## src/rtl/seg_display_pkg.sv

```systemverilog
// Shared types and glyph helpers for the multiplexed seven-segment display controller.
package seg_display_pkg;
  typedef enum logic [1:0] {ST_IDLE, ST_SHIFT, ST_COMMIT} state_e;

  localparam logic [6:0] SEG_BLANK = 7'h7F;
  localparam logic [6:0] SEG_DASH  = 7'h3F;

  // Active-low glyphs, bit0 = a ... bit6 = g.
  function automatic logic [6:0] hex_to_seg(input logic [3:0] v);
    logic [6:0] s;
    case (v)
      4'h0: s = 7'h40;
      4'h1: s = 7'h79;
      4'h2: s = 7'h24;
      4'h3: s = 7'h30;
      4'h4: s = 7'h19;
      4'h5: s = 7'h12;
      4'h6: s = 7'h02;
      4'h7: s = 7'h78;
      4'h8: s = 7'h00;
      4'h9: s = 7'h10;
      4'hA: s = 7'h08;
      4'hB: s = 7'h03;
      4'hC: s = 7'h46;
      4'hD: s = 7'h21;
      4'hE: s = 7'h06;
      default: s = 7'h0E;
    endcase
    return s;
  endfunction
endpackage

```

## src/rtl/bin2bcd_seq.sv

```systemverilog
// Sequential double-dabble: one shift per clock, 4*NUM_DIGITS clocks per conversion.
module bin2bcd_seq #(
  parameter int NUM_DIGITS = 8
) (
  input  logic                         clk,
  input  logic                         rst_n,
  input  logic                         start_i,
  input  logic [4*NUM_DIGITS-1:0]      bin_i,
  output logic                         done_o,
  output logic [NUM_DIGITS-1:0][3:0]   bcd_o,
  output logic                         ovf_o
);
  localparam int W  = 4*NUM_DIGITS;
  localparam int CW = $clog2(W);

  logic [W-1:0]                bin_q, bin_d;
  logic [NUM_DIGITS-1:0][3:0]  bcd_q, bcd_d, adj;
  logic [CW-1:0]               cnt_q, cnt_d;
  logic                        ovf_q, ovf_d, busy_q, busy_d, last;

  always_comb begin
    for (int i = 0; i < NUM_DIGITS; i++)
      adj[i] = (bcd_q[i] >= 4'd5) ? bcd_q[i] + 4'd3 : bcd_q[i];
    last  = busy_q && (cnt_q == CW'(W-1));
    bin_d  = bin_q;
    bcd_d  = bcd_q;
    cnt_d  = cnt_q;
    ovf_d  = ovf_q;
    busy_d = busy_q;
    if (start_i) begin
      bin_d  = bin_i;
      bcd_d  = '0;
      cnt_d  = '0;
      ovf_d  = 1'b0;
      busy_d = 1'b1;
    end else if (busy_q) begin
      // A 1 leaving the top digit means the value needs more digits than we have.
      {bcd_d, bin_d} = {adj, bin_q} << 1;
      ovf_d  = ovf_q | adj[NUM_DIGITS-1][3];
      cnt_d  = cnt_q + 1'b1;
      busy_d = !last;
    end
  end

  always_ff @(posedge clk or negedge rst_n) begin
    if (!rst_n) begin
      bin_q  <= '0;
      bcd_q  <= '0;
      cnt_q  <= '0;
      ovf_q  <= 1'b0;
      busy_q <= 1'b0;
    end else begin
      bin_q  <= bin_d;
      bcd_q  <= bcd_d;
      cnt_q  <= cnt_d;
      ovf_q  <= ovf_d;
      busy_q <= busy_d;
    end
  end

  assign done_o = last;
  assign bcd_o  = bcd_q;
  assign ovf_o  = ovf_q;
endmodule

```

## src/rtl/seg_scan_display_ctrl.sv

```systemverilog
// Multiplexed seven-segment controller: load handshake, hex/decimal display,
// leading-zero blanking, overflow dashes and PWM-dimmed anode scan.
module seg_scan_display_ctrl
  import seg_display_pkg::*;
#(
  parameter int NUM_DIGITS = 8,
  parameter int CLK_HZ     = 50_000_000,
  parameter int SCAN_HZ    = 800
) (
  input  logic                    clk,
  input  logic                    rst_n,
  input  logic                    load,
  input  logic [4*NUM_DIGITS-1:0] number,
  input  logic                    dec_mode,
  input  logic                    blank_lz,
  input  logic [NUM_DIGITS-1:0]   dp,
  input  logic [3:0]              bright,
  output logic [6:0]              seg,
  output logic                    seg_dp,
  output logic [NUM_DIGITS-1:0]   an,
  output logic                    ready,
  output logic                    ovf
);
  localparam int DIV   = CLK_HZ / (SCAN_HZ * 16);
  localparam int DIV_C = (DIV < 1) ? 1 : DIV;
  localparam int PW    = (DIV_C > 1) ? $clog2(DIV_C) : 1;
  localparam int CUR_W = $clog2(NUM_DIGITS);

  state_e                      state_q, state_d;
  logic                        ready_q, accept, start, conv_done, conv_ovf;
  logic [NUM_DIGITS-1:0][3:0]  num_q, dig_q, bcd;
  logic [NUM_DIGITS-1:0]       dp_q, ddp_q, lz;
  logic                        dec_q, blz_q, dblz_q, dovf_q, allz;
  logic [PW-1:0]               presc_q;
  logic [3:0]                  pwm_q;
  logic [CUR_W-1:0]            cur_q;
  logic                        tick;
  logic [6:0]                  seg_q, seg_d;
  logic                        seg_dp_q, seg_dp_d;
  logic [NUM_DIGITS-1:0]       an_q, an_d;

  assign accept = load && ready_q;

  always_comb begin
    state_d = state_q;
    start   = 1'b0;
    case (state_q)
      ST_IDLE: if (accept) begin
        state_d = dec_mode ? ST_SHIFT : ST_COMMIT;
        start   = dec_mode;
      end
      ST_SHIFT:  if (conv_done) state_d = ST_COMMIT;
      ST_COMMIT: state_d = ST_IDLE;
      default:   state_d = ST_IDLE;
    endcase
  end

  always_ff @(posedge clk or negedge rst_n) begin
    if (!rst_n) begin
      state_q <= ST_IDLE;
      ready_q <= 1'b1;
    end else begin
      state_q <= state_d;
      // Held low through the COMMIT cycle so the new value is on the glass before the next load.
      ready_q <= (state_q == ST_IDLE) && !accept;
    end
  end

  bin2bcd_seq #(.NUM_DIGITS(NUM_DIGITS)) u_bcd (
    .clk     (clk),
    .rst_n   (rst_n),
    .start_i (start),
    .bin_i   (number),
    .done_o  (conv_done),
    .bcd_o   (bcd),
    .ovf_o   (conv_ovf)
  );

  always_ff @(posedge clk or negedge rst_n) begin
    if (!rst_n) begin
      num_q  <= '0;
      dec_q  <= 1'b0;
      blz_q  <= 1'b0;
      dp_q   <= '0;
      dig_q  <= '0;
      ddp_q  <= '0;
      dblz_q <= 1'b0;
      dovf_q <= 1'b0;
    end else begin
      if (accept) begin
        num_q <= number;
        dec_q <= dec_mode;
        blz_q <= blank_lz;
        dp_q  <= dp;
      end
      if (state_q == ST_COMMIT) begin
        dig_q  <= dec_q ? bcd : num_q;
        dovf_q <= dec_q & conv_ovf;
        ddp_q  <= dp_q;
        dblz_q <= blz_q;
      end
    end
  end

  assign tick = (presc_q == PW'(DIV_C-1));

  always_ff @(posedge clk or negedge rst_n) begin
    if (!rst_n) begin
      presc_q <= '0;
      pwm_q   <= '0;
      cur_q   <= '0;
    end else begin
      presc_q <= tick ? '0 : presc_q + 1'b1;
      if (tick) begin
        pwm_q <= pwm_q + 4'd1;
        if (pwm_q == 4'hF)
          cur_q <= (cur_q == CUR_W'(NUM_DIGITS-1)) ? '0 : cur_q + 1'b1;
      end
    end
  end

  // lz[i]: digits i..N-1 are all zero.
  always_comb begin
    lz   = '0;
    allz = 1'b1;
    for (int i = NUM_DIGITS-1; i > 0; i--) begin
      allz  = allz && (dig_q[i] == 4'd0);
      lz[i] = allz;
    end
  end

  always_comb begin
    seg_d    = hex_to_seg(dig_q[cur_q]);
    seg_dp_d = ~ddp_q[cur_q];
    if (dovf_q) begin
      seg_d    = SEG_DASH;
      seg_dp_d = 1'b1;
    end else if (dblz_q && lz[cur_q]) begin
      seg_d = SEG_BLANK;
    end
    an_d = '1;
    if (pwm_q <= bright) an_d[cur_q] = 1'b0;
  end

  always_ff @(posedge clk or negedge rst_n) begin
    if (!rst_n) begin
      seg_q    <= SEG_BLANK;
      seg_dp_q <= 1'b1;
      an_q     <= '1;
    end else begin
      seg_q    <= seg_d;
      seg_dp_q <= seg_dp_d;
      an_q     <= an_d;
    end
  end

  assign seg    = seg_q;
  assign seg_dp = seg_dp_q;
  assign an     = an_q;
  assign ready  = ready_q;
  assign ovf    = dovf_q;
endmodule

```

## config.mk

```make
export PLATFORM = ihp-sg13g2
export DESIGN_NAME = seg_scan_display_ctrl
export DESIGN_NICKNAME = d
export VERILOG_FILES = /design/src/rtl/seg_display_pkg.sv /design/src/rtl/bin2bcd_seq.sv /design/src/rtl/seg_scan_display_ctrl.sv
export SDC_FILE = /design/constraint.sdc
export NUM_CORES = 1
export LEC_CHECK = 0
export BUFFER_PORTS_ARGS = -buffer_cell sg13g2_buf_4
export CAP_MARGIN = 20
export CORE_MARGIN = 35
export CORE_UTILIZATION = 30
export CTS_CLUSTER_SIZE = 6
export DETAILED_ROUTE_END_ITERATION = 12
export PLACE_DENSITY_LB_ADDON = 0.3
export SYNTH_ARGS = -nofsm -noshare
export SYNTH_HDL_FRONTEND = slang
export SYNTH_SLANG_ARGS = --single-unit
export TNS_END_PERCENT = 30
```

## constraint.sdc

```tcl
create_clock -name clk -period 1.2 [get_ports clk]
set_input_delay 0.24 -clock clk [delete_from_list [all_inputs] [get_ports clk]]
set_output_delay 0.24 -clock clk [all_outputs]
set_load 0.05 [all_outputs]
```

==> results of run 1 <==
[per-layer routing]
layer,global-route usage,routed length (um),vias up
Metal1,-,-,3905
Metal2,0.113,17700,3238
Metal3,0.0760,15000,74
Metal4,0,277,0
Metal5,0,0,-
[state kept, by name (all words and copies together), names as in the netlist, 2 cells and up]
name	count
cur_q	3
dig_q	32
u_bcd.bin_q	32
pwm_q	4
num_q	32
u_bcd.bcd_o	32
ddp_q	8
presc_q	12
dp_q	8
an	8
state_q	2
seg	7
u_bcd.cnt_q	5
[power by group through the flow]
stage               sequential, mW  clock (mW)  combinational, mW
detailed placement            13.7           0               6.65
global route                  13.9        6.27               7.49
floorplan                     13.0           0               4.90
CTS                           13.6        6.00               6.69
finish                        13.6        5.92               6.66
global placement              13.7           0               6.57
[worst reg2reg max path, stage delays in order (launching register included)]
cell and delay, ns:
sg13g2_dfrbpq_1 0.22, sg13g2_buf_8 0.10, sg13g2_mux4_1 0.23, sg13g2_mux2_2 0.17
sg13g2_buf_2 0.12, sg13g2_o21ai_1 0.06, sg13g2_buf_1 0.10, sg13g2_o21ai_1 0.05
sg13g2_a221oi_1 0.12
[through the flow]
| step | area [sq um] | total power [mW] | util |
|---|---|---|---|
| 2_1_floorplan | 17100 | 17.9 | - |
| 3_3_place_gp | 19000 | 20.3 | 0.340 |
| 3_5_place_dp | 19000 | 20.3 | 0.340 |
| 4_1_cts | 20500 | 26.3 | 0.367 |
| 5_1_grt | 20600 | 27.6 | 0.368 |
| 6_report | 20600 | 26.2 | 0.368 |
[area by class of cell]
class / instances / area [sq um]
Timing Repair Buffer: 252 / 2700
Fill cell: 3533 / 35300
Clock inverter: 1 / 5.44
Multi-Input combinational cell: 661 / 6740
Inverter: 33 / 180
Sequential cell: 193 / 9460
Clock buffer: 50 / 1510
[layout by cell type, fill, tap and decap left out, drive strengths merged, types with 21 or more instances in the layout]
cell type | Yosys | routed
nand2 | 35 | 35
nor2b | 38 | 38
mux2 | 60 | 60
o21ai | 49 | 49
buf | 86 | 302
nand3 | 21 | 21
inv | 33 | 34
nor2 | 148 | 148
a21oi | 152 | 152
dfrbpq | 193 | 193
and2 | 38 | 38
[Yosys cell counts (all sizes together)]
cell	count	share of area
dfrbpq	193	0.55
a21oi	152	0.081
nor2	148	0.063
buf	86	0.045
mux2	60	0.064
o21ai	49	0.026
and2	38	0.020
nor2b	38	0.021
nand2	35	0.015
inv	33	0.010
nand3	21	0.011
xnor2	19	0.016
nor3	16	0.0085
a22oi	15	0.0095
nand2b	13	0.0072
xor2	10	0.0085
a221oi	8	0.0068
or2	8	0.0042
nor4	7	0.0051
mux4	6	0.013
a21o	5	0.0037
and4	3	0.0025
nand3b	3	0.0022
nand4	3	0.0019
or4	3	0.0025
and3	1	0.00074
[how the worst max path moves through the flow]
stage	from	to	slack, ns	cells past startpoint
after floorplan	cur_q[0]	seg[3]	-0.05	9
after global placement	cur_q[0]	seg[1]	-0.08	7
after detailed placement	cur_q[0]	seg[4]	-0.09	7
after CTS	cur_q[0]	seg[5]	-0.08	8
after global routing	cur_q[0]	seg[5]	-0.21	8
final	cur_q[1]	seg[1]	-0.12	8
[timing repair]
action | 4_1_cts | 5_1_grt
endpoints found under the hold margin | 0 | 0
gates resized for setup | 5 | 9
pin swaps | 1 | 7
endpoints found under the setup margin | 7 | 12
setup buffers | 0 | 2
[kinds of logic after synthesis]
logic type,count (synthesis),synth area share
multiplexers,66,0.0769
AND/OR/NAND/NOR,337,0.165
buffers and inverters,119,0.0556
XOR/XNOR,29,0.0246
AO/OA/AOI/OAI,229,0.126
flip-flops,193,0.552
==> reports/qor.yml, run 1 <==
outcome:
  status: "finished with violations"
  violations: "max-fanout violations, negative setup slack"
timing:
  slew_headroom: 0.868
  timing_worst_slew_pin_value_ns: 0.331
  setup_viol: 7
  fin_crit_sh: 1.10
  max_clock_freq_ghz: 0.757
  final.hold.worst_slack_ns: 0.0357
  pins_over_their_fanout_limit: 1
  fin_crit_ns: 1.32
  grt_setup_unrepaired: "yes"
  final_max_slew_viol_count: 0
  finalWorstSetupSlack_ns: -0.121
  fin_tns_setup_ns: -0.465
  skew_ns: 0.00541
  report.final.hold_viol_count: 0
place:
  pre_cts_ws_ns: -0.0911
  dpl.cell_count: 1137
  gpl.final_weighted_congestion: 0.482
  estimated_wirelength_of_the_detail_placed_design_mm: 26.0
  portBuffers: 66
yosys:
  synth_nets: 1022
  synthesis.area_sq_um: 17100
  postSynthRegisterBits: 193
  yosys_warnings: 1
  post_synth_num_cell_types: 33
  synthesis.instances: 973
  postSynthAreaPerCell_sq_um: 17.6
  share_of_the_yosys_chip_area_belonging_to_registers: 0.552
global_routing:
  maximum_number_of_pins_on_one_net_before_global_route_repair: 17
  grt_antenna_before_repair: 0
  overall_track_demand_over_capacity_in_global_routing: 0.0463
  globalRoute.totalOverflow: 0
  first_pass_grt_wire_length_mm: 51.7
  vias_in_the_first_global_route: 7710
detailed_routing:
  antenna_left: 0
  drt-pass1-iter-count: 4
  drt-vias-per-instance: 6.06
  drt_wl_total_mm: 33.0
  detailroute.via_count: 7217
  drt-initial-drc-count: 294
  routed_length_per_placed_instance_um: 27.7
  post-route-drc-count: 0
pwr:
  vdd.ir_drop.worst_v: 0.0118
  clock_network_power_share: 0.226
  power_density_nw_per_um2: 1270
  sequentialPowerShare: 0.519
  power_switching_share: 0.249
  power.share.combinational: 0.254
  intPower_mw: 19.6
  leakage_nw: 2340
  switching_power_mw: 6.52
min_path:
  min_to: "u_bcd.bin_q[0]"
  holdPathStages: 3
  kind_of_path_behind_the_tightest_hold_check: "input port to flip-flop"
  worst_hold_startpoint: "number[0]"
clock_network:
  insertion_delay_ns: 0.38
  numClockSinks: 193
  cts_root_buffer: "sg13g2_buf_8"
  cts_hold_buffers: 0
  clkTransAtPathRegs_ns: 0.03
  cts-root-to-sink-buffers: 3
  clock_tree_from_tritoncts: "built"
  cts_buffers: 49
  cts-htree-levels: 5
floorplanning:
  fp-row-count: 62
  io-pin-count: 67
  n_tap_cell: 0
  placeableCoreArea_sq_um: 55900
  dieWidth_um: 309
  dieArea_sq_um: 95500
  starting_utilization_of_the_core_area: 0.306
  die-height_um: 309
finish:
  fraction_of_final_layout_cells_with_drive_strength_greater_than_1: 0.158
  numnets_final: 1239
  antennaDiodeCount: 0
  final_cell_count_no_fill: 1190
  layout-area-overhead-vs-synth_pct: 20.2
worst_setup_path:
  critPathMostFrequentCell: "sg13g2_o21ai_1"
  path_cells: "buf_8 > mux4_1 > mux2_2 > buf_2 > o21ai_1 > buf_1 > o21ai_1 > a221oi_1"
  crit_path_max_cell_delay_ns: 0.23
  crit_path_end_kind: "flip-flop"
  start_kind: "flip-flop"
  worstPathMaxFanout: 5
  timing.rr.end: "seg[1]"
  crit_path_top_delay_cell: "sg13g2_mux4_1"
  setup.reg_to_reg.worst_slack_ns: -0.12
  worstPathBufferInverterCount: 3
  required_ns: 1.43
  cp_data_arrival_time_ns: 1.55
  worst_r2r_path_depth: 8
  reg2reg_from: "cur_q[1]"
  critical_path_class: "flip-flop to flip-flop"
  critPathTopFamily: "multiplexers"
job:
  max_cap_violations: 0
Power figures use the tool's default switching activity.
==> run 2, diff against run 1 <==
- CTS_BUF_LIST: not set -> sg13g2_buf_16
- clock period: 1.2 -> 1.1 ns (I/O delays scaled with it)
==> run 2 against run 1 <==
The run still ends with max-fanout violations, negative setup slack unresolved. Non-clock buffer count rose by 27. First-iteration DRC count fell by 24%. Wire length rose by 0.13%. Combinational power rose by 10%. Die area did not move. Sequential cell count did not move. Sequential power rose by 9.6%. Power rose by 19%. Hold slack improved by 0.077 ns. Maximum frequency rose by 4.5%. Clock power rose by 51%. Critical endpoint is now seg[2].
==> reports/qor.yml, run 2 (synthesized netlist as in run 1, its figures left out) <==
clock_network:
  numClockSinks: 193
  clock_tree_from_tritoncts: "built"
  cts-root-to-sink-buffers: 3
  cts_root_buffer: "sg13g2_buf_16"
  cts_hold_buffers: 0
  insertion_delay_ns: 0.29
  cts-htree-levels: 5
  clkTransAtPathRegs_ns: 0.02
  cts_buffers: 49
global_routing:
  use_metal3: 0.0768
  overall_track_demand_over_capacity_in_global_routing: 0.0461
  vias_in_the_first_global_route: 7563
  globalRoute.totalOverflow: 0
  maximum_number_of_pins_on_one_net_before_global_route_repair: 17
  grt_util_metal4: 0
  use_metal2: 0.111
  first_pass_grt_wire_length_mm: 51.4
  grt_most_used_layer: "Metal2"
  grt_antenna_before_repair: 0
pwr:
  clock_network_power_share: 0.287
  leakage_nw: 2300
  totalPowerFinal_mw: 31.2
  vdd.ir_drop.worst_v: 0.0181
  switching_power_mw: 7.49
  sequentialPowerShare: 0.477
  power_switching_share: 0.240
  intPower_mw: 23.7
  power.share.combinational: 0.236
  power_density_nw_per_um2: 1430
finish:
  fraction_of_final_layout_cells_with_drive_strength_greater_than_1: 0.173
  layout-area-overhead-vs-synth_pct: 26.9
  numnets_final: 1266
  commonest_non_fill_non_tap_cells_in_the_layout: "sg13g2_dfrbpq_1, sg13g2_a21oi_1, sg13g2_nor2_1"
  final_common_cell: "sg13g2_dfrbpq_1"
  antennaDiodeCount: 0
  postLayoutCoreUtil: 0.389
detailed_routing:
  drt-initial-drc-count: 223
  drt_wl_total_mm: 33.0
  drt-pass1-iter-count: 4
  post-route-drc-count: 0
  drt-vias-per-instance: 5.93
  antenna_left: 0
  detailroute.via_count: 7223
  routed_length_per_placed_instance_um: 27.1
worst_setup_path:
  required_ns: 1.24
  worstPathMaxFanout: 5
  cp_data_arrival_time_ns: 1.41
  critical_path_class: "flip-flop to flip-flop"
  start_kind: "flip-flop"
  crit_path_end_kind: "flip-flop"
floorplanning:
  io-pin-count: 67
  fp-row-count: 62
  dieWidth_um: 309
  placeableCoreArea_sq_um: 55900
  dieArea_sq_um: 95500
  n_tap_cell: 0
  die-height_um: 309
  starting_utilization_of_the_core_area: 0.306
timing:
  final.hold.worst_slack_ns: 0.113
  timing_worst_slew_pin_value_ns: 0.249
  max_clock_freq_ghz: 0.791
  fin_tns_setup_ns: -0.824
  fin_crit_ns: 1.26
  skew_ns: 0.00739
  report.final.hold_viol_count: 0
  grt_setup_unrepaired: "yes"
  pins_over_their_fanout_limit: 1
  fin_crit_sh: 1.15
  slew_headroom: 0.901
  setup_viol: 7
  finalWorstSetupSlack_ns: -0.164
  final_max_slew_viol_count: 0
place:
  pre_cts_ws_ns: -0.249
  portBuffers: 66
  estimated_wirelength_of_the_detail_placed_design_mm: 25.9
  gpl.final_weighted_congestion: 0.481
outcome:
  violations: "max-fanout violations, negative setup slack"
  status: "finished with violations"
min_path:
  kind_of_path_behind_the_tightest_hold_check: "input port to flip-flop"
job:
  max_cap_violations: 0
==> run 2: power groups by stage <==
stage                     registers (mW)  clock network, mW  logic, mW
after floorplan                     14.2                  0       5.40
after global placement              15.0                  0       7.24
after detailed placement            15.0                  0       7.32
after CTS                           14.9               9.06       7.39
after global routing                15.2               9.35       8.28
final                               14.9               8.94       7.35
==> run 2: worst max-delay path: stages (launching register included) <==
cell and delay, ns:
sg13g2_dfrbpq_2 0.20, sg13g2_buf_8 0.09, sg13g2_mux4_1 0.21, sg13g2_mux2_1 0.14, sg13g2_buf_2 0.11, sg13g2_and2_2 0.10
sg13g2_a21o_1 0.12, sg13g2_a221oi_1 0.15
==> run 2: repair_timing <==
item                       in CTS  in global routing
hold endpoints to repair        0                  0
setup endpoints to repair      13                 31
resized for setup               9                 13
pin swaps                       7                  9
setup buffers                   0                  2
==> run 2: area by class of cell <==
type                    instances  area (sq um)
inverters                      33           181
repair buffers                279          3070
clock inverters                 3          16.3
flip-flops and latches        193          9470
fillers                      3422         34200
clock buffers                  49          2220
multi-input cells             661          6780
==> run 2: path summary, 6_finish.rpt <==
path                             from              to  slack [ns]  depth (start not counted)
max in group asynchronous       rst_n        dig_q[4]        0.15                          5
max reg2reg                  cur_q[0]          seg[2]       -0.16                          7
min in group asynchronous       rst_n        pwm_q[3]        0.29                          2
min                         number[9]  u_bcd.bin_q[9]        0.11                          3
max                          cur_q[0]          seg[2]       -0.16                          7
min reg2reg                presc_q[3]      presc_q[3]        0.30                          1
==> run 2: metal layers <==
layer	wire length, um	vias up
Metal4	360	0
Metal3	15000	68
Metal1	-	3949
Metal2	17600	3206
Metal5	0	-
==> run 2: per-stage QoR <==
step                      cells  cell area, sq um
after floorplan             973             17200
after global placement     1159             19400
after detailed placement   1164             19400
after CTS                  1216             21700
after global routing       1218             21700
final                      1218             21700
==> run 3, diff against run 2 <==
- RECOVER_POWER: not set -> 25
==> run 3 against run 2 <==
The flow still finishes with violations (max-fanout violations, negative setup slack). Largest cell class unchanged. Sequential share of layout area rose by 0.16 points. Worst setup slack improved by 0.00052 ns. Maximum frequency barely moved.
==> reports/qor.yml, run 3 (synthesized netlist as in run 1, its figures left out) <==
global_routing:
  use_metal2: 0.111
  maximum_number_of_pins_on_one_net_before_global_route_repair: 17
  first_pass_grt_wire_length_mm: 51.4
  grt_util_metal4: 0
  grt_most_used_layer: "Metal2"
  grt_antenna_before_repair: 0
  use_metal3: 0.0768
  overall_track_demand_over_capacity_in_global_routing: 0.0461
  vias_in_the_first_global_route: 7563
  globalRoute.totalOverflow: 0
worst_setup_path:
  required_ns: 1.24
  crit_path_top_delay_cell: "sg13g2_mux4_1"
  crit_path_end_kind: "flip-flop"
  critPathTopFamily: "multiplexers"
  worstPathBufferInverterCount: 2
  path_cells: "buf_8 > mux4_1 > mux2_1 > buf_2 > and2_2 > a21o_1 > a221oi_1"
  worstPathMaxFanout: 5
  crit_path_max_cell_delay_ns: 0.21
  cp_data_arrival_time_ns: 1.41
  critical_path_class: "flip-flop to flip-flop"
  start_kind: "flip-flop"
clock_network:
  numClockSinks: 193
  clock_tree_from_tritoncts: "built"
  clkTransAtPathRegs_ns: 0.02
  cts-root-to-sink-buffers: 3
  cts-htree-levels: 5
  insertion_delay_ns: 0.29
  cts_root_buffer: "sg13g2_buf_16"
  cts_hold_buffers: 0
  cts_buffers: 49
timing:
  fin_crit_sh: 1.15
  finalWorstSetupSlack_ns: -0.163
  timing_worst_slew_pin_value_ns: 0.308
  slew_headroom: 0.877
  setup_viol: 43
  final.hold.worst_slack_ns: 0.113
  grt_setup_unrepaired: "yes"
  pins_over_their_fanout_limit: 1
  fin_crit_ns: 1.26
  final_max_slew_viol_count: 0
  skew_ns: 0.00755
  report.final.hold_viol_count: 0
  max_clock_freq_ghz: 0.792
floorplanning:
  io-pin-count: 67
  n_tap_cell: 0
  starting_utilization_of_the_core_area: 0.306
  dieWidth_um: 309
  placeableCoreArea_sq_um: 55900
  fp-row-count: 62
  die-height_um: 309
  dieArea_sq_um: 95500
detailed_routing:
  detailroute.via_count: 7222
  antenna_left: 0
  drt_wl_total_mm: 33.0
  drt-pass1-iter-count: 4
  drt-initial-drc-count: 230
  post-route-drc-count: 0
  routed_length_per_placed_instance_um: 27.1
  drt-vias-per-instance: 5.93
outcome:
  status: "finished with violations"
  violations: "max-fanout violations, negative setup slack"
pwr:
  power_density_nw_per_um2: 1440
  leakage_nw: 2300
  totalPowerFinal_mw: 31.1
  vdd.ir_drop.worst_v: 0.0181
finish:
  postLayoutCoreUtil: 0.387
  final_common_cell: "sg13g2_dfrbpq_1"
  numnets_final: 1266
  layout-area-overhead-vs-synth_pct: 26.4
  fraction_of_final_layout_cells_with_drive_strength_greater_than_1: 0.163
  antennaDiodeCount: 0
  final_cell_count_no_fill: 1218
  num-fill-cells: 3432
  commonest_non_fill_non_tap_cells_in_the_layout: "sg13g2_dfrbpq_1, sg13g2_buf_1, sg13g2_a21oi_1"
min_path:
  kind_of_path_behind_the_tightest_hold_check: "input port to flip-flop"
place:
  dpl.cell_count: 1164
  gpl.final_weighted_congestion: 0.481
  estimated_wirelength_of_the_detail_placed_design_mm: 25.9
  portBuffers: 66
job:
  max_cap_violations: 0
==> run 3: what timing repair did <==
| item | in CTS | in global routing |
|---|---|---|
| setup buffers | 0 | 2 |
| gates resized for setup | 9 | 13 |
| setup endpoints to repair | 13 | 31 |
| pin swaps | 7 | 9 |
| hold endpoints to repair | 0 | 0 |
==> run 3: final timing paths <==
| kind | startpoint | to | slack (ns) | cells after the start |
|---|---|---|---|---|
| max in group asynchronous | rst_n | dig_q[17] | -0.12 | 4 |
| hold reg to reg | presc_q[11] | presc_q[11] | 0.30 | 1 |
| setup reg to reg | cur_q[0] | seg[2] | -0.16 | 7 |
| setup / recovery | cur_q[0] | seg[2] | -0.16 | 7 |
| min in group asynchronous | rst_n | u_bcd.bcd_o[27] | 0.50 | 2 |
| hold / removal | number[9] | u_bcd.bin_q[9] | 0.11 | 3 |
==> run 3: through the flow <==
| stage | TNS (ns) | setup WS [ns] | cell area (sq um) |
|---|---|---|---|
| after floorplan | -0.850 | -0.148 | 17200 |
| after global placement | -1.61 | -0.174 | 19400 |
| after detailed placement | -5.26 | -0.249 | 19400 |
| after CTS | -0.948 | -0.155 | 21700 |
| after global routing | -6.81 | -0.254 | 21700 |
| final | -2.68 | -0.163 | 21700 |
==> run 3: power breakdown <==
| group | internal, mW | switching (mW) |
|---|---|---|
| clock | 6.46 | 2.49 |
| combinational | 3.71 | 3.61 |
| sequential | 13.5 | 1.38 |
| total | 23.7 | 7.48 |
==> run 3: layout make-up <==
type                    count  area (sq um)  share of cell area
flip-flops and latches    193          9470               0.437
inverters                  33           181             0.00838
repair buffers            279          2980               0.138
clock buffers              49          2220               0.103
clock inverters             3          16.3            0.000754
multi-input cells         661          6780               0.313
==> run 3: metal layers <==
| metal | vias to the layer above | wire length [um] |
|---|---|---|
| Metal3 | 52 | 15000 |
| Metal4 | 0 | 351 |
| Metal5 | - | 0 |
| Metal1 | 3953 | - |
| Metal2 | 3217 | 17600 |
==> run 3: worst min-delay path: stages <==
cell	delay [ns]
sg13g2_buf_4	0.06
sg13g2_nor2_1	0.06
sg13g2_a21oi_1	0.03
